### src/rtl/key_debounce_if.sv
// Key debouncer bus: raw pins and ack in, debounced keys, press pulses
// and interrupt status out. clk/reset stay as plain ports on the block.
interface key_debounce_if #(
  parameter int WIDTH = 8
);
  logic [WIDTH-1:0] key_raw;
  logic             irq_ack;
  logic [WIDTH-1:0] key_stable;
  logic [WIDTH-1:0] key_press;
  logic [WIDTH-1:0] pending;
  logic             irq;

  modport master (output key_raw, irq_ack,
                  input  key_stable, key_press, pending, irq);
  modport slave  (input  key_raw, irq_ack,
                  output key_stable, key_press, pending, irq);
endinterface

### src/rtl/key_debounce.sv
// key_debounce: per-key 2-flop synchronizer + stability counter producing an
// active-low debounced bus, one-cycle press pulses and (when the macro
// KEY_DEBOUNCE_IRQ_EN is defined) a sticky pending register with irq.
// Without KEY_DEBOUNCE_IRQ_EN, pending and irq are tied low and irq_ack
// is ignored.

// One key: synchronizer, counter and stable flop.
module key_debounce_lane #(
  parameter int DEBOUNCE_CYCLES = 250000,
  parameter int CNT_W           = 20
) (
  input  logic clk,
  input  logic reset,
  input  logic raw,
  output logic stable,
  output logic press,
  output logic press_nxt
);
  localparam logic [CNT_W-1:0] CNT_MAX = CNT_W'(DEBOUNCE_CYCLES - 1);

  logic             s1, s2;
  logic [CNT_W-1:0] cnt;
  logic             cnt_done;

  // Accept the change once s2 has differed for DEBOUNCE_CYCLES edges;
  // only a 1->0 acceptance is a press.
  always_comb begin
    cnt_done  = (s2 != stable) && (cnt == CNT_MAX);
    press_nxt = cnt_done & ~s2;
  end

  // Synchronize, count consecutive differing cycles, update stable state.
  always_ff @(posedge clk or negedge reset) begin
    if (!reset) begin
      s1     <= 1'b1;
      s2     <= 1'b1;
      cnt    <= '0;
      stable <= 1'b1;
      press  <= 1'b0;
    end else begin
      s1    <= raw;
      s2    <= s1;
      press <= press_nxt;
      if (s2 == stable)
        cnt <= '0;
      else if (!cnt_done)
        cnt <= cnt + CNT_W'(1);
      else begin
        stable <= s2;
        cnt    <= '0;
      end
    end
  end
endmodule

module key_debounce #(
  parameter int WIDTH           = 8,
  parameter int DEBOUNCE_CYCLES = 250000,
  parameter int CNT_W           = 20
) (
  input logic           clk,
  input logic           reset,
  key_debounce_if.slave bus
);
  logic [WIDTH-1:0] stable;
  logic [WIDTH-1:0] press;
  logic [WIDTH-1:0] press_nxt;

  for (genvar i = 0; i < WIDTH; i++) begin : g_lane
    key_debounce_lane #(
      .DEBOUNCE_CYCLES (DEBOUNCE_CYCLES),
      .CNT_W           (CNT_W)
    ) u_lane (
      .clk       (clk),
      .reset     (reset),
      .raw       (bus.key_raw[i]),
      .stable    (stable[i]),
      .press     (press[i]),
      .press_nxt (press_nxt[i])
    );
  end

  assign bus.key_stable = stable;
  assign bus.key_press  = press;

`ifdef KEY_DEBOUNCE_IRQ_EN
  logic [WIDTH-1:0] pend;

  // Sticky press flags; a same-edge press beats the ack for that bit.
  always_ff @(posedge clk or negedge reset) begin
    if (!reset) pend <= '0;
    else        pend <= (pend & ~{WIDTH{bus.irq_ack}}) | press_nxt;
  end

  assign bus.pending = pend;
  assign bus.irq     = |pend;
`else
  logic unused_ack;
  assign unused_ack  = bus.irq_ack;
  assign bus.pending = '0;
  assign bus.irq     = 1'b0;
`endif
endmodule

### src/flat_wrapper.sv
// flat-port wrapper written by rule: the top's interface ports become plain ports
module key_debounce_flat 
#(
  parameter int WIDTH           = 8,
  parameter int DEBOUNCE_CYCLES = 250000,
  parameter int CNT_W           = 20
)
  (clk, reset, bus_key_raw, bus_irq_ack, bus_key_stable, bus_key_press, bus_pending, bus_irq);
  key_debounce_if #(.WIDTH(WIDTH)) bus_i ();
  input logic clk;
  input logic reset;
  input wire logic [$bits(bus_i.key_raw)-1:0] bus_key_raw;
  input wire logic [$bits(bus_i.irq_ack)-1:0] bus_irq_ack;
  output wire logic [$bits(bus_i.key_stable)-1:0] bus_key_stable;
  output wire logic [$bits(bus_i.key_press)-1:0] bus_key_press;
  output wire logic [$bits(bus_i.pending)-1:0] bus_pending;
  output wire logic [$bits(bus_i.irq)-1:0] bus_irq;
  assign bus_i.key_raw = bus_key_raw;
  assign bus_i.irq_ack = bus_irq_ack;
  assign bus_key_stable = bus_i.key_stable;
  assign bus_key_press = bus_i.key_press;
  assign bus_pending = bus_i.pending;
  assign bus_irq = bus_i.irq;
  key_debounce #(.WIDTH(WIDTH), .DEBOUNCE_CYCLES(DEBOUNCE_CYCLES), .CNT_W(CNT_W)) u_core (.clk(clk), .reset(reset), .bus(bus_i));
endmodule
### config.mk
export PLATFORM = ihp-sg13g2
export DESIGN_NAME = key_debounce_flat
export DESIGN_NICKNAME = d
export VERILOG_FILES = /design/src/rtl/key_debounce_if.sv /design/src/rtl/key_debounce.sv /design/src/flat_wrapper.sv
export SDC_FILE = /design/constraint.sdc
export NUM_CORES = 1
export LEC_CHECK = 0
export BUFFER_PORTS_ARGS = -buffer_cell sg13g2_buf_2
export CAP_MARGIN = 20
export CORE_MARGIN = 20
export CORE_UTILIZATION = 27
export DETAILED_ROUTE_END_ITERATION = 8
export REMOVE_ABC_BUFFERS = 1
export SLEW_MARGIN = 20
export SYNTH_ARGS = -nofsm -noshare
export SYNTH_HDL_FRONTEND = slang
export SYNTH_SLANG_ARGS = --single-unit
### constraint.sdc
create_clock -name clk -period 1.1 [get_ports clk]
set_input_delay 0.275 -clock clk [delete_from_list [all_inputs] [get_ports clk]]
set_output_delay 0.275 -clock clk [all_outputs]
set_load 0.005 [all_outputs]
### After elaboration in Yosys (flattened, before gate mapping)

Index checks and enable logic that the tools add are counted.

* output and inout bits: 25
* register bits: 192

* equal/unequal tests: 24
* add/sub/neg operators: 8
* bitwise operators: 24
* mux-type cells: 16
* reductions and logical operators: 16

Operators with widths (count)
* 20-bit 2-to-1 mux: 16
* 20-bit by 1-bit adder with 20-bit output, second input constant: 8
* 20-bit by 18-bit equality test with 1-bit output, second input constant: 8
* 1-bit NOT: 16
* 2-bit AND reduction: 8
* 1-bit bitwise AND: 8
* 1-bit equality test: 8
* 1-bit logical AND: 8
* 1-bit inequality test: 8

### Longest topological paths before layout

Gate-level depths: netlist (run 1).

* depth in word-level cells: 4
* gate-level depth with buffers: 7
* mapped depth without buffers: 4

### By module

Synthesis (run 1) repeated with hierarchy kept, for this count alone.

* cells, all modules: 954
* area, all modules: 16982.8 um2

Modules (own cells, without submodules)
* key_debounce_lane: area an instance 2113.8 um2, times used 8, sequential area each 1175.7 um2, cells each 118
* key_debounce: area an instance 72.6 um2, times used 1, sequential area each 0.0 um2, cells each 10

### Worst setup path before layout (run 1)

Ideal clock, no wire load.

* path kind: register -> register
* from: reg u_core.g_lane[0].u_lane.cnt[0]
* to: reg u_core.g_lane[0].u_lane.cnt[19]
* clock period less this slack: 1.118 ns
* stages on the path, launching flop included: 7
* data arrival time: 1.000 ns
* library setup time: 0.118 ns
* path slack: -0.018 ns
* path through: dfrbpq_1 buf_8 nand4_1 buf_4 nor4_2 nand3_1 mux2_1

* longest elaborated chain between the ends: 4
* elaborated cells between the ends (all ways): 5
* classes of those cells: add/sub (1); eq/ne (1); mux (2); reduce/logical (1)

Ends and longest elaborated chain
* start: declaration: RTL line key_debounce.sv:22 `logic [CNT_W-1:0] cnt;`
* start signal: assignment: RTL line key_debounce.sv:47 `cnt <= cnt + CNT_W'(1);`
* parallel branches: the longest is 2 deep, another holds 20-bit by 1-bit adder with 20-bit output
* 20-bit 2-to-1 mux (*): RTL line key_debounce.sv:46 `else if (!cnt_done)`
* 20-bit 2-to-1 mux (*): RTL line key_debounce.sv:44 `if (s2 == stable)`

Mark *: on every way between the ends.
A chain may end at the register's enable or synchronous reset.

### Worst setup path after layout (run 1)

* from: reg u_core.g_lane[0].u_lane.cnt[9]
* to: reg u_core.g_lane[0].u_lane.cnt[19]

The elaborated chain is that of the path after synthesis.

==> report_table.html, run 1 <==
<table>
<tr><th>Metric</th><th>Value</th></tr>
<tr><th colspan="2">Worst setup path</th></tr>
<tr><td>Crit end category</td><td>register</td></tr>
<tr><td>Critical Path RT</td><td>1.36 ns</td></tr>
<tr><td>Crit-path max FO</td><td>4</td></tr>
<tr><td>Category of the worst setup path launch point</td><td>register</td></tr>
<tr><td>Crit path cell chain</td><td>nand4_1 &gt; nor4_2 &gt; buf_2 &gt; nand3_1 &gt; mux2_1</td></tr>
<tr><td>Critical path's top delay family</td><td>simple AND/OR/NAND/NOR gates</td></tr>
<tr><td>Worst path depth</td><td>5</td></tr>
<tr><td>Peak per-stage delay on the critical path</td><td>0.23 ns</td></tr>
<tr><td>Arr. time, crit path</td><td>1.37 ns</td></tr>
<tr><td>Bufs and invs on worst path</td><td>1</td></tr>
<tr><td>Classification of the worst setup path</td><td>reg -&gt; reg</td></tr>
<tr><td>Slowest cell on crit path</td><td>sg13g2_dfrbpq_1</td></tr>
<tr><td>Cell depth of the worst flop-to-flop path</td><td>5</td></tr>
<tr><th colspan="2">Power</th></tr>
<tr><td>Power per cell area</td><td>783 mW/mm^2</td></tr>
<tr><td>Leakage</td><td>2770 nW</td></tr>
<tr><td>Worst-case vdd ir drop</td><td>0.0122 V</td></tr>
<tr><td>Total chip power</td><td>16.4 mW</td></tr>
<tr><th colspan="2">Timing</th></tr>
<tr><td>Pins over their slew limit</td><td>0</td></tr>
<tr><td>Number of max-fanout violations in the final report</td><td>1</td></tr>
<tr><td>Final Hold Fails</td><td>0</td></tr>
<tr><td>Min Hold Slack</td><td>0.0285 ns</td></tr>
<tr><td>Max-slew headroom</td><td>85.5%</td></tr>
<tr><td>Final count of negative-setup-slack endpoints</td><td>1</td></tr>
<tr><td>Final Critical Period</td><td>1.10 ns</td></tr>
<tr><td>Unrepaired setup endpoints after global routing</td><td>true</td></tr>
<tr><td>Sum of negative setup slack</td><td>-0.00351 ns</td></tr>
<tr><td>Slack of the critical path</td><td>-0.00351 ns</td></tr>
<tr><td>Final period util</td><td>100%</td></tr>
<tr><td>Final worst clock skew</td><td>0.00743 ns</td></tr>
<tr><td>Fmax</td><td>906 MHz</td></tr>
<tr><td>Worst Tran Pin Value</td><td>0.363 ns</td></tr>
<tr><th colspan="2">Logic synthesis</th></tr>
<tr><td>Synthesized instance count</td><td>1,012</td></tr>
<tr><td>Syn. warnings</td><td>1</td></tr>
<tr><td>Largest cells by area after synthesis</td><td>sg13g2_dfrbpq_1, sg13g2_xnor2_1, sg13g2_nor2_1, sg13g2_buf_1, sg13g2_nor4_1</td></tr>
<tr><td>Multiplexer area fraction after synthesis</td><td>1.77%</td></tr>
<tr><td>Largest family of logic cells by synthesized area</td><td>simple AND/OR/NAND/NOR gates</td></tr>
<tr><td>Top-area cell type share of the netlist area</td><td>53.9%</td></tr>
<tr><td>Seq/Total Area, Yosys</td><td>53.9%</td></tr>
<tr><td>Fraction of synthesized cell area in xor and xnor cells</td><td>9.99%</td></tr>
<tr><td>Number of different library cells in the post-synthesis netlist</td><td>29</td></tr>
<tr><td>Top cell type by total area after synthesis</td><td>sg13g2_dfrbpq_1</td></tr>
<tr><td>Synthesized area divided by synthesized cell count</td><td>17.2 um^2</td></tr>
<tr><td>Post-synthesis sequential element count</td><td>192</td></tr>
<tr><td>Complex-gate fraction of the synthesized area</td><td>3.51%</td></tr>
<tr><td>Simple-gate share of the synthesized area</td><td>24.2%</td></tr>
<tr><td>Total standard cell area after synthesis</td><td>0.0174 mm^2</td></tr>
<tr><th colspan="2">Clocking</th></tr>
<tr><td>Insertion delay of the later-clocked pin in the worst-skew pair</td><td>0.38 ns</td></tr>
<tr><td>Total clock buffers created by CTS</td><td>49</td></tr>
<tr><td>Total clock sinks</td><td>192</td></tr>
<tr><td>CTS tree</td><td>done</td></tr>
<tr><td>Clock root buffer master</td><td>sg13g2_buf_8</td></tr>
<tr><td>H-tree levels</td><td>5</td></tr>
<tr><td>Clock edge transition at the registers on the reported setup and hold paths</td><td>0.03 ns</td></tr>
<tr><td>Longest Clk Path Bufs</td><td>3</td></tr>
<tr><th colspan="2">Global route</th></tr>
<tr><td>Via count of the first global-routing pass</td><td>7,428</td></tr>
<tr><td>GRT Overall Usage</td><td>4.01%</td></tr>
<tr><td>Global-route wire length before repair</td><td>43.0 mm</td></tr>
<tr><td>Maximum number of pins on one net before global-route repair</td><td>17</td></tr>
<tr><td>Initial antenna violation count</td><td>0</td></tr>
<tr><td>Grt total ovfl</td><td>0</td></tr>
<tr><th colspan="2">Route</th></tr>
<tr><td>Post-detailed-route count of antenna-violating nets</td><td>0</td></tr>
<tr><td>Total length of routed wires</td><td>26.5 mm</td></tr>
<tr><td>Metal3 wire length</td><td>11.4 mm</td></tr>
<tr><td>Number of design-rule violations left by the first detailed-router iteration</td><td>288</td></tr>
<tr><td>Routed length on Metal2</td><td>14.9 mm</td></tr>
<tr><td>DRC viols</td><td>0</td></tr>
<tr><td>DR WL/cell</td><td>21.7 um</td></tr>
<tr><td>Detailed-router iteration count before antenna repair</td><td>4</td></tr>
<tr><td>Via count of the routed design</td><td>7,273</td></tr>
<tr><td>Wire length on Metal4</td><td>278 um</td></tr>
<tr><td>Via density</td><td>5.95</td></tr>
<tr><th colspan="2">Cells and area</th></tr>
<tr><td>Final #Nets</td><td>1,236</td></tr>
<tr><td>Number of diodes</td><td>0</td></tr>
<tr><td>Total area of sequential cells</td><td>0.00944 mm^2</td></tr>
<tr><td>Synthesis-to-layout area growth</td><td>19.9%</td></tr>
<tr><td>Layout cell share with drive strength beyond 1</td><td>17.3%</td></tr>
<tr><td>Layout fillers</td><td>4,041</td></tr>
<tr><td>Footprint of the multi-input gates</td><td>0.00728 mm^2</td></tr>
<tr><th colspan="2">Outcome</th></tr>
<tr><td>Violations in the final reports</td><td>max-fanout violations, negative setup slack</td></tr>
<tr><td>Run status</td><td>finished, violations left</td></tr>
<tr><th colspan="2">Die</th></tr>
<tr><td>Total die area</td><td>0.0865 mm^2</td></tr>
<tr><td>Width of the die</td><td>294 um</td></tr>
<tr><td>Number of tap cells added at floorplan</td><td>0</td></tr>
<tr><td>Effective utilization at floorplan</td><td>27.5%</td></tr>
<tr><td>Placeable Area</td><td>0.0633 mm^2</td></tr>
<tr><td>Boundary pin count</td><td>36</td></tr>
<tr><td>Standard-cell rows</td><td>66</td></tr>
<tr><td>Die boundary height</td><td>294 um</td></tr>
<tr><th colspan="2">Flow run</th></tr>
<tr><td>Reported max-cap violation count</td><td>0</td></tr>
<tr><th colspan="2">Placed design</th></tr>
<tr><td>Port-buffer cells</td><td>25</td></tr>
<tr><td>DP Wirelength</td><td>18.7 mm</td></tr>
<tr><td>Final weighted congestion of routability-driven global placement</td><td>0.473</td></tr>
<tr><th colspan="2">Min path</th></tr>
<tr><td>Tightest Hold Check Type</td><td>in -&gt; reg</td></tr>
<tr><td>Cell depth of the worst hold path</td><td>2</td></tr>
</table>
[per-layer routing]
metal,up-vias,track usage [%],part of all wire (%)
Metal1,3967,-,-
Metal2,3217,9.86,56
Metal3,89,6.49,43
Metal4,0,0.0149,1.0
Metal5,-,0,0
[cells by family (layout without fill, tap and decap cells)]
group,count (synthesis),in the layout
AND/OR/NAND/NOR,456,456
AO/OA/AOI/OAI,65,65
XOR/XNOR,120,120
other,1,9
buffers and inverters,161,364
flip-flops,192,192
multiplexers,17,17
[area by class of cell]
class | count | area share, %
Inverter | 62 | 1.63
Sequential cell | 192 | 45.1
Multi-Input combinational cell | 658 | 34.8
Tie cell | 9 | 0.312
Clock buffer | 49 | 7.19
Timing Repair Buffer | 253 | 10.9
[worst paths after layout]
| path | startpoint | to | slack, ns |
|---|---|---|---|
| min | bus_key_raw[6] | u_core.g_lane[6].u_lane.s1$_DFF_PN1_ | 0.03 |
| max | u_core.g_lane[0].u_lane.cnt[9]$_DFF_PN0_ | u_core.g_lane[0].u_lane.cnt[19]$_DFF_PN0_ | -0.004 |
| min reg2reg | u_core.g_lane[5].u_lane.s1$_DFF_PN1_ | u_core.g_lane[5].u_lane.s2$_DFF_PN1_ | 0.19 |
| max reg2reg | u_core.g_lane[0].u_lane.cnt[9]$_DFF_PN0_ | u_core.g_lane[0].u_lane.cnt[19]$_DFF_PN0_ | -0.004 |
| min in group asynchronous | reset | u_core.g_lane[3].u_lane.cnt[16]$_DFF_PN0_ | 0.31 |
| max in group asynchronous | reset | u_core.g_lane[4].u_lane.s2$_DFF_PN1_ | 0.47 |
[sequential cells by signal (all words and copies together) (netlist names)]
signal / count
u_core.g_lane.u_lane.stable: 8
u_core.g_lane.u_lane.cnt: 160
u_core.g_lane.u_lane.press: 8
u_core.g_lane.u_lane.s1: 8
u_core.g_lane.u_lane.s2: 8
[synthesized netlist by cell type]
cell type / number
sg13g2_a21o_1: 6
sg13g2_a21oi_1: 30
sg13g2_and2_1: 10
sg13g2_and3_1: 5
sg13g2_and4_1: 19
sg13g2_buf_1: 77
sg13g2_buf_2: 16
sg13g2_buf_4: 5
sg13g2_buf_8: 1
sg13g2_dfrbpq_1: 192
sg13g2_inv_1: 62
sg13g2_mux2_1: 17
sg13g2_nand2_1: 47
sg13g2_nand2b_1: 4
sg13g2_nand3_1: 41
sg13g2_nand3b_1: 6
sg13g2_nand4_1: 42
sg13g2_nor2_1: 147
sg13g2_nor2b_1: 18
sg13g2_nor3_1: 42
sg13g2_nor4_1: 49
sg13g2_nor4_2: 4
sg13g2_o21ai_1: 29
sg13g2_or2_1: 3
sg13g2_or3_1: 12
sg13g2_or4_1: 7
sg13g2_tielo: 1
sg13g2_xnor2_1: 93
sg13g2_xor2_1: 27
[power breakdown]
part,internal (mW),switching [mW],total [mW]
Sequential,9.55,0.0349,9.58
Clock,4.31,2.07,6.38
Combinational,0.163,0.240,0.403
[metrics by stage]
| stage | cell area, um^2 | instances | utilization (%) | worst slack, ns |
|---|---|---|---|---|
| global placement | 18500 | 1133 | 29.2 | 0.00145 |
| global route | 20900 | 1223 | 33.0 | -0.0607 |
| floorplan | 16700 | 921 | - | -0.269 |
| detailed placement | 18500 | 1133 | 29.2 | -0.0353 |
| CTS | 20200 | 1192 | 31.8 | 0.00181 |
| finish | 20900 | 1223 | 33.0 | -0.00351 |
[cell usage in the layout, fill, tap and decap left out, types with 9 or more instances in the layout]
master	n
sg13g2_a21oi_1	25
sg13g2_and2_1	9
sg13g2_and4_1	15
sg13g2_buf_1	157
sg13g2_buf_16	16
sg13g2_buf_2	68
sg13g2_buf_4	9
sg13g2_buf_8	45
sg13g2_dfrbpq_1	175
sg13g2_dfrbpq_2	17
sg13g2_inv_1	60
sg13g2_mux2_1	17
sg13g2_nand2_1	47
sg13g2_nand3_1	41
sg13g2_nand4_1	42
sg13g2_nor2_1	141
sg13g2_nor2b_1	17
sg13g2_nor3_1	35
sg13g2_nor4_1	24
sg13g2_nor4_2	29
sg13g2_o21ai_1	29
sg13g2_or3_1	12
sg13g2_tielo	9
sg13g2_xnor2_1	93
sg13g2_xor2_1	27
[worst register-to-register path, stage delays in order, from the launching register on]
cell and delay, ns:
sg13g2_dfrbpq_1 0.23, sg13g2_nand4_1 0.20, sg13g2_nor4_2 0.19, sg13g2_buf_2 0.13
sg13g2_nand3_1 0.09, sg13g2_mux2_1 0.15
[what timing repair did]
action / CTS / global route
hold endpoints to repair: 7 / 0
pin swaps: 5 / 44
setup buffers: 3 / 33
gates resized for setup: 5 / 98
hold buffers: 7 / 0
endpoints found under the setup margin: 13 / 99
Power figures use the tool's default switching activity.
==> run 2, diff against run 1 <==
SKIP_LAST_GASP = 1   (was unset)
==> run 2 against run 1 <==
Net effect: the flow finishes with violations (max-fanout violations); sequential power hardly changed; cell count stayed put; non-clock buffer count stayed put; die area stayed put; design area is 0.23% lower.
==> report_table.html, run 2 (synthesized netlist as in run 1, its figures left out) <==
<table>
<tr><th>Metric</th><th>Value</th></tr>
<tr><th colspan="2">Worst setup path</th></tr>
<tr><td>Arr. time, crit path</td><td>1.36 ns (about the same)</td></tr>
<tr><td>Crit end category</td><td>register</td></tr>
<tr><td>Peak per-stage delay on the critical path</td><td>0.23 ns (about the same)</td></tr>
<tr><td>First element of the critical path</td><td>u_core.g_lane[0].u_lane.cnt[9]$_DFF_PN0_</td></tr>
<tr><td>Crit path cell chain</td><td>nand4_1 &gt; nor4_2 &gt; buf_2 &gt; nand3_1 &gt; mux2_1</td></tr>
<tr><td>Reg-to-Reg Start</td><td>u_core.g_lane[0].u_lane.cnt[9]$_DFF_PN0_</td></tr>
<tr><td>Slowest cell on crit path</td><td>sg13g2_dfrbpq_1</td></tr>
<tr><td>Critical Path RT</td><td>1.36 ns (about the same)</td></tr>
<tr><td>Category of the worst setup path launch point</td><td>register</td></tr>
<tr><td>Crit-path max FO</td><td>4 (unchanged)</td></tr>
<tr><td>Classification of the worst setup path</td><td>reg -&gt; reg</td></tr>
<tr><th colspan="2">Timing</th></tr>
<tr><td>Final Critical Period</td><td>1.10 ns (-0.00707 ns)</td></tr>
<tr><td>Final count of negative-setup-slack endpoints</td><td>0 (-1)</td></tr>
<tr><td>Worst Tran Pin Value</td><td>0.354 ns (-0.00853 ns)</td></tr>
<tr><td>Final period util</td><td>99.7% (-0.64 points)</td></tr>
<tr><td>Fmax</td><td>912 MHz (+0.65%)</td></tr>
<tr><td>Final Hold Fails</td><td>0 (unchanged)</td></tr>
<tr><td>Final worst clock skew</td><td>0.00713 ns (-0.000303 ns)</td></tr>
<tr><td>Number of max-fanout violations in the final report</td><td>1 (unchanged)</td></tr>
<tr><td>Unrepaired setup endpoints after global routing</td><td>true</td></tr>
<tr><td>Max-slew headroom</td><td>85.9% (+0.34 points)</td></tr>
<tr><td>Slack of the critical path</td><td>0.00356 ns (+0.00707 ns)</td></tr>
<tr><td>Pins over their slew limit</td><td>0 (unchanged)</td></tr>
<tr><th colspan="2">Die</th></tr>
<tr><td>Number of tap cells added at floorplan</td><td>0 (unchanged)</td></tr>
<tr><td>Effective utilization at floorplan</td><td>27.5% (unchanged)</td></tr>
<tr><td>Standard-cell rows</td><td>66 (unchanged)</td></tr>
<tr><td>Width of the die</td><td>294 um (unchanged)</td></tr>
<tr><td>Total die area</td><td>0.0865 mm^2 (unchanged)</td></tr>
<tr><td>Boundary pin count</td><td>36 (unchanged)</td></tr>
<tr><td>Placeable Area</td><td>0.0633 mm^2 (unchanged)</td></tr>
<tr><td>Die boundary height</td><td>294 um (unchanged)</td></tr>
<tr><th colspan="2">Cells and area</th></tr>
<tr><td>Number of diodes</td><td>0 (unchanged)</td></tr>
<tr><td>Layout cell share with drive strength beyond 1</td><td>16.8% (-0.57 points)</td></tr>
<tr><td>Utilization after layout</td><td>32.9% (-0.077 points)</td></tr>
<tr><td>Total area of sequential cells</td><td>0.00944 mm^2 (unchanged)</td></tr>
<tr><td>Layout Cells excl Fill</td><td>1,223 (unchanged)</td></tr>
<tr><td>Synthesis-to-layout area growth</td><td>19.6%</td></tr>
<tr><td>Flip-flop count of the largest register, all copies and words added</td><td>160 (unchanged)</td></tr>
<tr><td>Most common cell after layout, fill and taps aside</td><td>sg13g2_dfrbpq_1</td></tr>
<tr><td>Footprint of the multi-input gates</td><td>0.00723 mm^2 (-0.65%)</td></tr>
<tr><td>Layout fillers</td><td>4,041 (unchanged)</td></tr>
<tr><td>Final #Nets</td><td>1,236 (unchanged)</td></tr>
<tr><td>Leading cell types in the layout, fill and taps excluded</td><td>sg13g2_dfrbpq_1, sg13g2_buf_1, sg13g2_nor2_1, sg13g2_xnor2_1, sg13g2_buf_2</td></tr>
<tr><td>Largest register by flop count</td><td>u_core.g_lane.u_lane.cnt</td></tr>
<tr><th colspan="2">Clocking</th></tr>
<tr><td>Clock root buffer master</td><td>sg13g2_buf_8</td></tr>
<tr><td>Total clock buffers created by CTS</td><td>49 (unchanged)</td></tr>
<tr><td>CTS tree</td><td>done</td></tr>
<tr><td>Total clock sinks</td><td>192 (unchanged)</td></tr>
<tr><td>Insertion delay of the later-clocked pin in the worst-skew pair</td><td>0.38 ns (about the same)</td></tr>
<tr><td>Clock edge transition at the registers on the reported setup and hold paths</td><td>0.03 ns (about the same)</td></tr>
<tr><td>Longest Clk Path Bufs</td><td>3 (unchanged)</td></tr>
<tr><td>H-tree levels</td><td>5 (unchanged)</td></tr>
<tr><th colspan="2">Global route</th></tr>
<tr><td>GRT Overall Usage</td><td>4.01% (unchanged)</td></tr>
<tr><td>Grt total ovfl</td><td>0 (unchanged)</td></tr>
<tr><td>Routing usage on Metal4</td><td>0.0149% (unchanged)</td></tr>
<tr><td>Global-route wire length before repair</td><td>43.0 mm (unchanged)</td></tr>
<tr><td>Initial antenna violation count</td><td>0 (unchanged)</td></tr>
<tr><td>Busiest layer in global routing</td><td>Metal2</td></tr>
<tr><td>Maximum number of pins on one net before global-route repair</td><td>17 (unchanged)</td></tr>
<tr><td>Metal3 Usage GRT</td><td>6.49% (unchanged)</td></tr>
<tr><td>Metal2 layer usage reported by global route</td><td>9.86% (unchanged)</td></tr>
<tr><td>Via count of the first global-routing pass</td><td>7,428 (unchanged)</td></tr>
<tr><th colspan="2">Route</th></tr>
<tr><td>Via density</td><td>5.97 (+0.44%)</td></tr>
<tr><td>Total length of routed wires</td><td>26.5 mm (-0.29%)</td></tr>
<tr><td>Number of design-rule violations left by the first detailed-router iteration</td><td>288 (unchanged)</td></tr>
<tr><td>Via count of the routed design</td><td>7,305 (+0.44%)</td></tr>
<tr><td>DR WL/cell</td><td>21.6 um (-0.29%)</td></tr>
<tr><td>Post-detailed-route count of antenna-violating nets</td><td>0 (unchanged)</td></tr>
<tr><td>Detailed-router iteration count before antenna repair</td><td>4 (unchanged)</td></tr>
<tr><td>DRC viols</td><td>0 (unchanged)</td></tr>
<tr><th colspan="2">Power</th></tr>
<tr><td>Total chip power</td><td>16.4 mW (about the same)</td></tr>
<tr><td>Leakage</td><td>2770 nW (+0.12%)</td></tr>
<tr><td>Power per cell area</td><td>784 mW/mm^2 (+0.19%)</td></tr>
<tr><td>Worst-case vdd ir drop</td><td>0.0123 V (about the same)</td></tr>
<tr><th colspan="2">Min path</th></tr>
<tr><td>Start point of the worst min-delay path</td><td>bus_key_raw[6]</td></tr>
<tr><td>Tightest Hold Check Type</td><td>in -&gt; reg</td></tr>
<tr><th colspan="2">Outcome</th></tr>
<tr><td>Violations in the final reports</td><td>max-fanout violations</td></tr>
<tr><td>Run status</td><td>finished, violations left</td></tr>
<tr><th colspan="2">Flow run</th></tr>
<tr><td>Reported max-cap violation count</td><td>0 (unchanged)</td></tr>
<tr><th colspan="2">Placed design</th></tr>
<tr><td>Placed Cells</td><td>1,133 (unchanged)</td></tr>
<tr><td>Port-buffer cells</td><td>25 (unchanged)</td></tr>
<tr><td>Worst slack after detailed placement</td><td>-0.0353 ns (unchanged)</td></tr>
<tr><td>Final weighted congestion of routability-driven global placement</td><td>0.473 (unchanged)</td></tr>
<tr><td>DP Wirelength</td><td>18.7 mm (unchanged)</td></tr>
</table>
run 2: metal layers:
metal	routed length [um]	vias to the layer above	part of all wire, %
Metal1	-	3966	-
Metal5	0	-	0
Metal3	11400	89	43
Metal4	276	0	1.0
Metal2	14800	3250	56
run 2: through the flow:
stage | setup TNS, ns | area (um^2) | hold WS (ns)
CTS | 0 | 20200 | 0.0229
global route | -0.729 | 20900 | 0.00593
detailed placement | -0.216 | 18500 | 0.184
finish | 0 | 20900 | 0.0282
global placement | 0 | 18500 | 0.184
floorplan | -7.19 | 16700 | 0.184
run 2: final timing paths:
| kind | endpoint | slack, ns | cells after the start |
|---|---|---|---|
| min | u_core.g_lane[6].u_lane.s1$_DFF_PN1_ | 0.03 | 2 |
| max reg2reg | u_core.g_lane[0].u_lane.cnt[19]$_DFF_PN0_ | 0.004 | 5 |
| min reg2reg | u_core.g_lane[5].u_lane.s2$_DFF_PN1_ | 0.19 | 0 |
| min in group asynchronous | u_core.g_lane[3].u_lane.cnt[16]$_DFF_PN0_ | 0.31 | 2 |
| max in group asynchronous | u_core.g_lane[4].u_lane.s2$_DFF_PN1_ | 0.47 | 3 |
| max | u_core.g_lane[0].u_lane.cnt[19]$_DFF_PN0_ | 0.004 | 5 |
run 2: where the power goes:
part           switching (mW)  total [mW]  internal (mW)
clock network            2.06        6.38           4.31
registers              0.0347        9.58           9.55
logic                   0.240       0.403          0.163
total                    2.33        16.4           14.0
run 2: repair_timing:
item,in CTS,in global routing
gates resized for setup,5,91
endpoints found under the hold margin,7,0
setup endpoints to repair,13,99
setup buffers,3,33
pin swaps,5,42
hold buffers,7,0
run 2: final cells by class:
cell class / instances / area share [%]
clock buffers: 49 / 7.21
multi-input cells: 658 / 34.7
inverters: 62 / 1.64
repair buffers: 253 / 10.9
tie cells: 9 / 0.313
flip-flops and latches: 192 / 45.2
run 2: worst max-delay path: cells and delay by family, from the launching register on:
kind	cells	cell delay [ns]
buffers and inverters	1	0.13
and+or+nand+nor	3	0.48
DFF	1	0.23
muxes	1	0.15
==> run 3, diff against run 2 <==
SYNTH_HIERARCHICAL = 1   (was unset)
==> run 3 against run 2 <==
Net effect: the flow still finishes with violations (max-fanout violations); combinational power is essentially flat; routed wire length rose by 3.6%; sequential share of layout area down 0.52 points; cell count increased by 3.1%; critical path depth grew 1; core utilization grew 1.3 points; worst hold slack improved by 0.15 ns; worst setup slack improved by 0.029 ns; synthesized cell count decreased by 5.7%.
==> report_table.html, run 3 <==
<table>
<tr><th>Metric</th><th>Value</th></tr>
<tr><th colspan="2">Clocking</th></tr>
<tr><td>Clock edge transition at the registers on the reported setup and hold paths</td><td>0.03 ns (about the same)</td></tr>
<tr><td>CTS tree</td><td>done</td></tr>
<tr><td>Total clock sinks</td><td>192 (unchanged)</td></tr>
<tr><td>Clock root buffer master</td><td>sg13g2_buf_8</td></tr>
<tr><td>Longest Clk Path Bufs</td><td>3 (unchanged)</td></tr>
<tr><td>Total clock buffers created by CTS</td><td>49 (unchanged)</td></tr>
<tr><td>Insertion delay of the later-clocked pin in the worst-skew pair</td><td>0.37 ns (about the same)</td></tr>
<tr><td>H-tree levels</td><td>5 (unchanged)</td></tr>
<tr><th colspan="2">Timing</th></tr>
<tr><td>Number of max-fanout violations in the final report</td><td>1 (unchanged)</td></tr>
<tr><td>Final worst clock skew</td><td>0.00569 ns (-0.00144 ns)</td></tr>
<tr><td>Final Hold Fails</td><td>0 (unchanged)</td></tr>
<tr><td>Pins over their slew limit</td><td>0 (unchanged)</td></tr>
<tr><td>Max-slew headroom</td><td>90.7% (+4.8 points)</td></tr>
<tr><td>Slack of the critical path</td><td>0.0325 ns (+0.0290 ns)</td></tr>
<tr><td>Final period util</td><td>97.0% (-2.6 points)</td></tr>
<tr><td>Worst Tran Pin Value</td><td>0.233 ns (-0.121 ns)</td></tr>
<tr><td>Unrepaired setup endpoints after global routing</td><td>true</td></tr>
<tr><td>Fmax</td><td>937 MHz (+2.7%)</td></tr>
<tr><td>Final count of negative-setup-slack endpoints</td><td>0 (unchanged)</td></tr>
<tr><td>Final Critical Period</td><td>1.07 ns (-0.0290 ns)</td></tr>
<tr><th colspan="2">Die</th></tr>
<tr><td>Standard-cell rows</td><td>65 (-1.5%)</td></tr>
<tr><td>Total die area</td><td>0.0846 mm^2 (-2.3%)</td></tr>
<tr><td>Boundary pin count</td><td>36 (unchanged)</td></tr>
<tr><td>Effective utilization at floorplan</td><td>27.6% (+0.059 points)</td></tr>
<tr><td>Placeable Area</td><td>0.0616 mm^2 (-2.8%)</td></tr>
<tr><td>Width of the die</td><td>291 um (-1.1%)</td></tr>
<tr><td>Number of tap cells added at floorplan</td><td>0 (unchanged)</td></tr>
<tr><td>Die boundary height</td><td>291 um (-1.1%)</td></tr>
<tr><th colspan="2">Placed design</th></tr>
<tr><td>DP Wirelength</td><td>19.4 mm (+3.4%)</td></tr>
<tr><td>Port-buffer cells</td><td>25 (unchanged)</td></tr>
<tr><td>Worst slack after detailed placement</td><td>-0.0310 ns (+0.00425 ns)</td></tr>
<tr><td>Placed Cells</td><td>1,169 (+3.2%)</td></tr>
<tr><td>Final weighted congestion of routability-driven global placement</td><td>0.476 (+0.72%)</td></tr>
<tr><th colspan="2">Logic synthesis</th></tr>
<tr><td>Count leader, synth</td><td>sg13g2_dfrbpq_1</td></tr>
<tr><td>Syn. warnings</td><td>12 (+11)</td></tr>
<tr><td>Top cell type by total area after synthesis</td><td>sg13g2_dfrbpq_1</td></tr>
<tr><td>Number of different library cells in the post-synthesis netlist</td><td>22 (-24%)</td></tr>
<tr><td>Synthesized area divided by synthesized cell count</td><td>17.8 um^2 (+3.3%)</td></tr>
<tr><td>Largest cells by area after synthesis</td><td>sg13g2_dfrbpq_1, sg13g2_xnor2_1, sg13g2_nor2_1, sg13g2_nor3_1, sg13g2_nor4_1</td></tr>
<tr><td>Primary flip-flop cell chosen by synthesis mapping</td><td>sg13g2_dfrbpq_1</td></tr>
<tr><td>Most used standard cells in the synthesized netlist</td><td>sg13g2_dfrbpq_1, sg13g2_nor2_1, sg13g2_xnor2_1, sg13g2_nor3_1, sg13g2_inv_1</td></tr>
<tr><td>Top-area cell type share of the netlist area</td><td>55.4% (+1.4 points)</td></tr>
<tr><td>Post-synthesis sequential element count</td><td>192 (unchanged)</td></tr>
<tr><td>Synthesized instance count</td><td>954 (-5.7%)</td></tr>
<tr><td>Total standard cell area after synthesis</td><td>0.0170 mm^2 (-2.6%)</td></tr>
<tr><td>Seq/Total Area, Yosys</td><td>55.4% (+1.4 points)</td></tr>
<tr><th colspan="2">Global route</th></tr>
<tr><td>GRT Overall Usage</td><td>4.16% (+0.15 points)</td></tr>
<tr><td>Grt total ovfl</td><td>0 (unchanged)</td></tr>
<tr><td>Global-route wire length before repair</td><td>44.6 mm (+3.8%)</td></tr>
<tr><td>Via count of the first global-routing pass</td><td>7,660 (+3.1%)</td></tr>
<tr><td>Maximum number of pins on one net before global-route repair</td><td>17 (unchanged)</td></tr>
<tr><td>Initial antenna violation count</td><td>0 (unchanged)</td></tr>
<tr><th colspan="2">Outcome</th></tr>
<tr><td>Violations in the final reports</td><td>max-fanout violations</td></tr>
<tr><td>Run status</td><td>finished, violations left</td></tr>
<tr><th colspan="2">Min path</th></tr>
<tr><td>Tightest Hold Check Type</td><td>in -&gt; async</td></tr>
<tr><th colspan="2">Route</th></tr>
<tr><td>Via count of the routed design</td><td>7,500 (+2.7%)</td></tr>
<tr><td>Metal3 wire length</td><td>11.4 mm (+0.11%)</td></tr>
<tr><td>Via density</td><td>5.95 (-0.42%)</td></tr>
<tr><td>DRC viols</td><td>0 (unchanged)</td></tr>
<tr><td>Detailed-router iteration count before antenna repair</td><td>4 (unchanged)</td></tr>
<tr><td>Routed length on Metal2</td><td>15.5 mm (+4.6%)</td></tr>
<tr><td>Total length of routed wires</td><td>27.4 mm (+3.6%)</td></tr>
<tr><td>Post-detailed-route count of antenna-violating nets</td><td>0 (unchanged)</td></tr>
<tr><td>DR WL/cell</td><td>21.7 um (+0.44%)</td></tr>
<tr><td>Uppermost metal layer occupied by signal nets</td><td>Metal4</td></tr>
<tr><td>Wire length on Metal4</td><td>530 um (+92%)</td></tr>
<tr><td>Number of design-rule violations left by the first detailed-router iteration</td><td>455 (+58%)</td></tr>
<tr><th colspan="2">Worst setup path</th></tr>
<tr><td>Reg-to-Reg Start</td><td>u_core/g_lane[0].u_lane/cnt[7]$_DFF_PN0_</td></tr>
<tr><td>Worst path depth</td><td>6 (+1)</td></tr>
<tr><td>Classification of the worst setup path</td><td>reg -&gt; reg</td></tr>
<tr><td>R2R setup slack</td><td>0.03 ns (+0.03 ns)</td></tr>
<tr><td>Cell depth of the worst flop-to-flop path</td><td>6 (+1)</td></tr>
<tr><td>Category of the worst setup path launch point</td><td>register</td></tr>
<tr><td>Crit-path max FO</td><td>5 (+1)</td></tr>
<tr><td>Peak per-stage delay on the critical path</td><td>0.22 ns (about the same)</td></tr>
<tr><td>Arr. time, crit path</td><td>1.32 ns (-0.04 ns)</td></tr>
<tr><td>Reg-to-Reg End</td><td>u_core/g_lane[0].u_lane/cnt[13]$_DFF_PN0_</td></tr>
<tr><td>Critical path's top delay family</td><td>simple AND/OR/NAND/NOR gates</td></tr>
<tr><td>Setup crit end</td><td>u_core/g_lane[0].u_lane/cnt[13]$_DFF_PN0_</td></tr>
<tr><td>First element of the critical path</td><td>u_core/g_lane[0].u_lane/cnt[7]$_DFF_PN0_</td></tr>
<tr><td>Bufs and invs on worst path</td><td>2 (+1)</td></tr>
<tr><td>Crit end category</td><td>register</td></tr>
<tr><td>Crit path cell chain</td><td>nand4_1 &gt; buf_2 &gt; buf_1 &gt; nor4_2 &gt; nand2_1 &gt; mux2_1</td></tr>
<tr><td>Critical Path RT</td><td>1.35 ns (about the same)</td></tr>
<tr><td>Slowest cell on crit path</td><td>sg13g2_dfrbpq_1</td></tr>
<tr><th colspan="2">Flow run</th></tr>
<tr><td>Reported max-cap violation count</td><td>0 (unchanged)</td></tr>
<tr><th colspan="2">Cells and area</th></tr>
<tr><td>Leading cell types in the layout, fill and taps excluded</td><td>sg13g2_buf_1, sg13g2_dfrbpq_1, sg13g2_nor2_1, sg13g2_xnor2_1</td></tr>
<tr><td>Layout cell share with drive strength beyond 1</td><td>15.6% (-1.1 points)</td></tr>
<tr><td>Layout Cells excl Fill</td><td>1,261 (+3.1%)</td></tr>
<tr><td>Number of diodes</td><td>0 (unchanged)</td></tr>
<tr><td>Flip-flop count of the largest register, all copies and words added</td><td>160 (unchanged)</td></tr>
<tr><td>Largest register by flop count</td><td>u_core/g_lane.u_lane/cnt</td></tr>
<tr><td>Synthesis-to-layout area growth</td><td>24.1%</td></tr>
<tr><td>Most common cell after layout, fill and taps aside</td><td>sg13g2_buf_1</td></tr>
<tr><td>Layout fillers</td><td>3,909 (-3.3%)</td></tr>
<tr><td>Final #Nets</td><td>1,274 (+3.1%)</td></tr>
<tr><th colspan="2">Power</th></tr>
<tr><td>Power per cell area</td><td>777 mW/mm^2 (-0.94%)</td></tr>
<tr><td>Worst-case vdd ir drop</td><td>0.0106 V (-14%)</td></tr>
<tr><td>Leakage</td><td>2640 nW (-4.6%)</td></tr>
</table>
run 3: changes by cell type in the layout (fill, tap and decap cells not counted), sizes merged, moves of 4 or more:
cell    previous run  this run
a21o               6         0
and3               5         0
and4              19        24
buf              295       340
nand2             47        40
nand2b             4         0
nor2             147       128
nor3              42        80
or3               12         0
xnor2             93        88
xor2              27        32
run 3: report_power, final:
group	internal, mW	total, mW	switching [mW]
Combinational	0.159	0.402	0.243
Clock	4.31	6.40	2.08
Sequential	9.54	9.57	0.0292
Total	14.0	16.4	2.35
run 3: cell type report:
| cell class | count | area [um^2] | share of cell area (%) |
|---|---|---|---|
| sequential | 192 | 9420 | 44.7 |
| multi-input combinational | 648 | 7100 | 33.7 |
| timing repair buffer | 299 | 2630 | 12.5 |
| clock buffer | 49 | 1500 | 7.14 |
| inverter | 64 | 348 | 1.65 |
| tie | 9 | 65.3 | 0.310 |
run 3: how the worst min path moves through the flow:
stage / start / endpoint / slack [ns]
after detailed placement: u_core/g_lane[1].u_lane/s1$_DFF_PN1_ / u_core/g_lane[1].u_lane/s2$_DFF_PN1_ / 0.18
after floorplan: u_core/g_lane[0].u_lane/s1$_DFF_PN1_ / u_core/g_lane[0].u_lane/s2$_DFF_PN1_ / 0.18
final: reset / u_core/g_lane[5].u_lane/cnt[11]$_DFF_PN0_ / 0.17
after global placement: u_core/g_lane[3].u_lane/s1$_DFF_PN1_ / u_core/g_lane[3].u_lane/s2$_DFF_PN1_ / 0.19
after global routing: reset / u_core/g_lane[5].u_lane/cnt[11]$_DFF_PN0_ / 0.15
after CTS: bus_key_raw[6] / u_core/g_lane[6].u_lane/s1$_DFF_PN1_ / 0.0004
run 3: through the flow:
stage          hold slack [ns]  area (um^2)  TNS [ns]  power, mW  utilization, %
3_5_place_dp             0.184        18800   -0.0841       10.0            30.6
6_report                 0.174        21100         0       16.4            34.2
3_3_place_gp             0.185        18800         0       10.0            30.6
4_1_cts               0.000443        20500         0       16.5            33.2
2_1_floorplan            0.184        16700     -6.86       9.78               -
5_1_grt                  0.151        21100    -0.745       16.8            34.2
run 3: cells by family after synthesis:
group,share of synthesized area (%)
multiplexers,1.71
AND/OR/NAND/NOR,24.9
other,0.0427
flip-flops,55.4
buffers and inverters,4.32
AO/OA/AOI/OAI,3.42
XOR/XNOR,10.3
run 3: metal layers:
layer	up-vias	global-route usage, %
Metal1	4058	-
Metal2	3334	10.3
Metal3	108	6.65
Metal4	0	0.0710
Metal5	-	0
run 3: timing repair:
item / in CTS / in global routing
setup buffers: 3 / 32
gates resized for setup: 2 / 64
endpoints found under the hold margin: 7 / 1
setup endpoints to repair: 9 / 94
hold buffers: 7 / 1
cloned: 0 / 0
pin swaps: 1 / 42
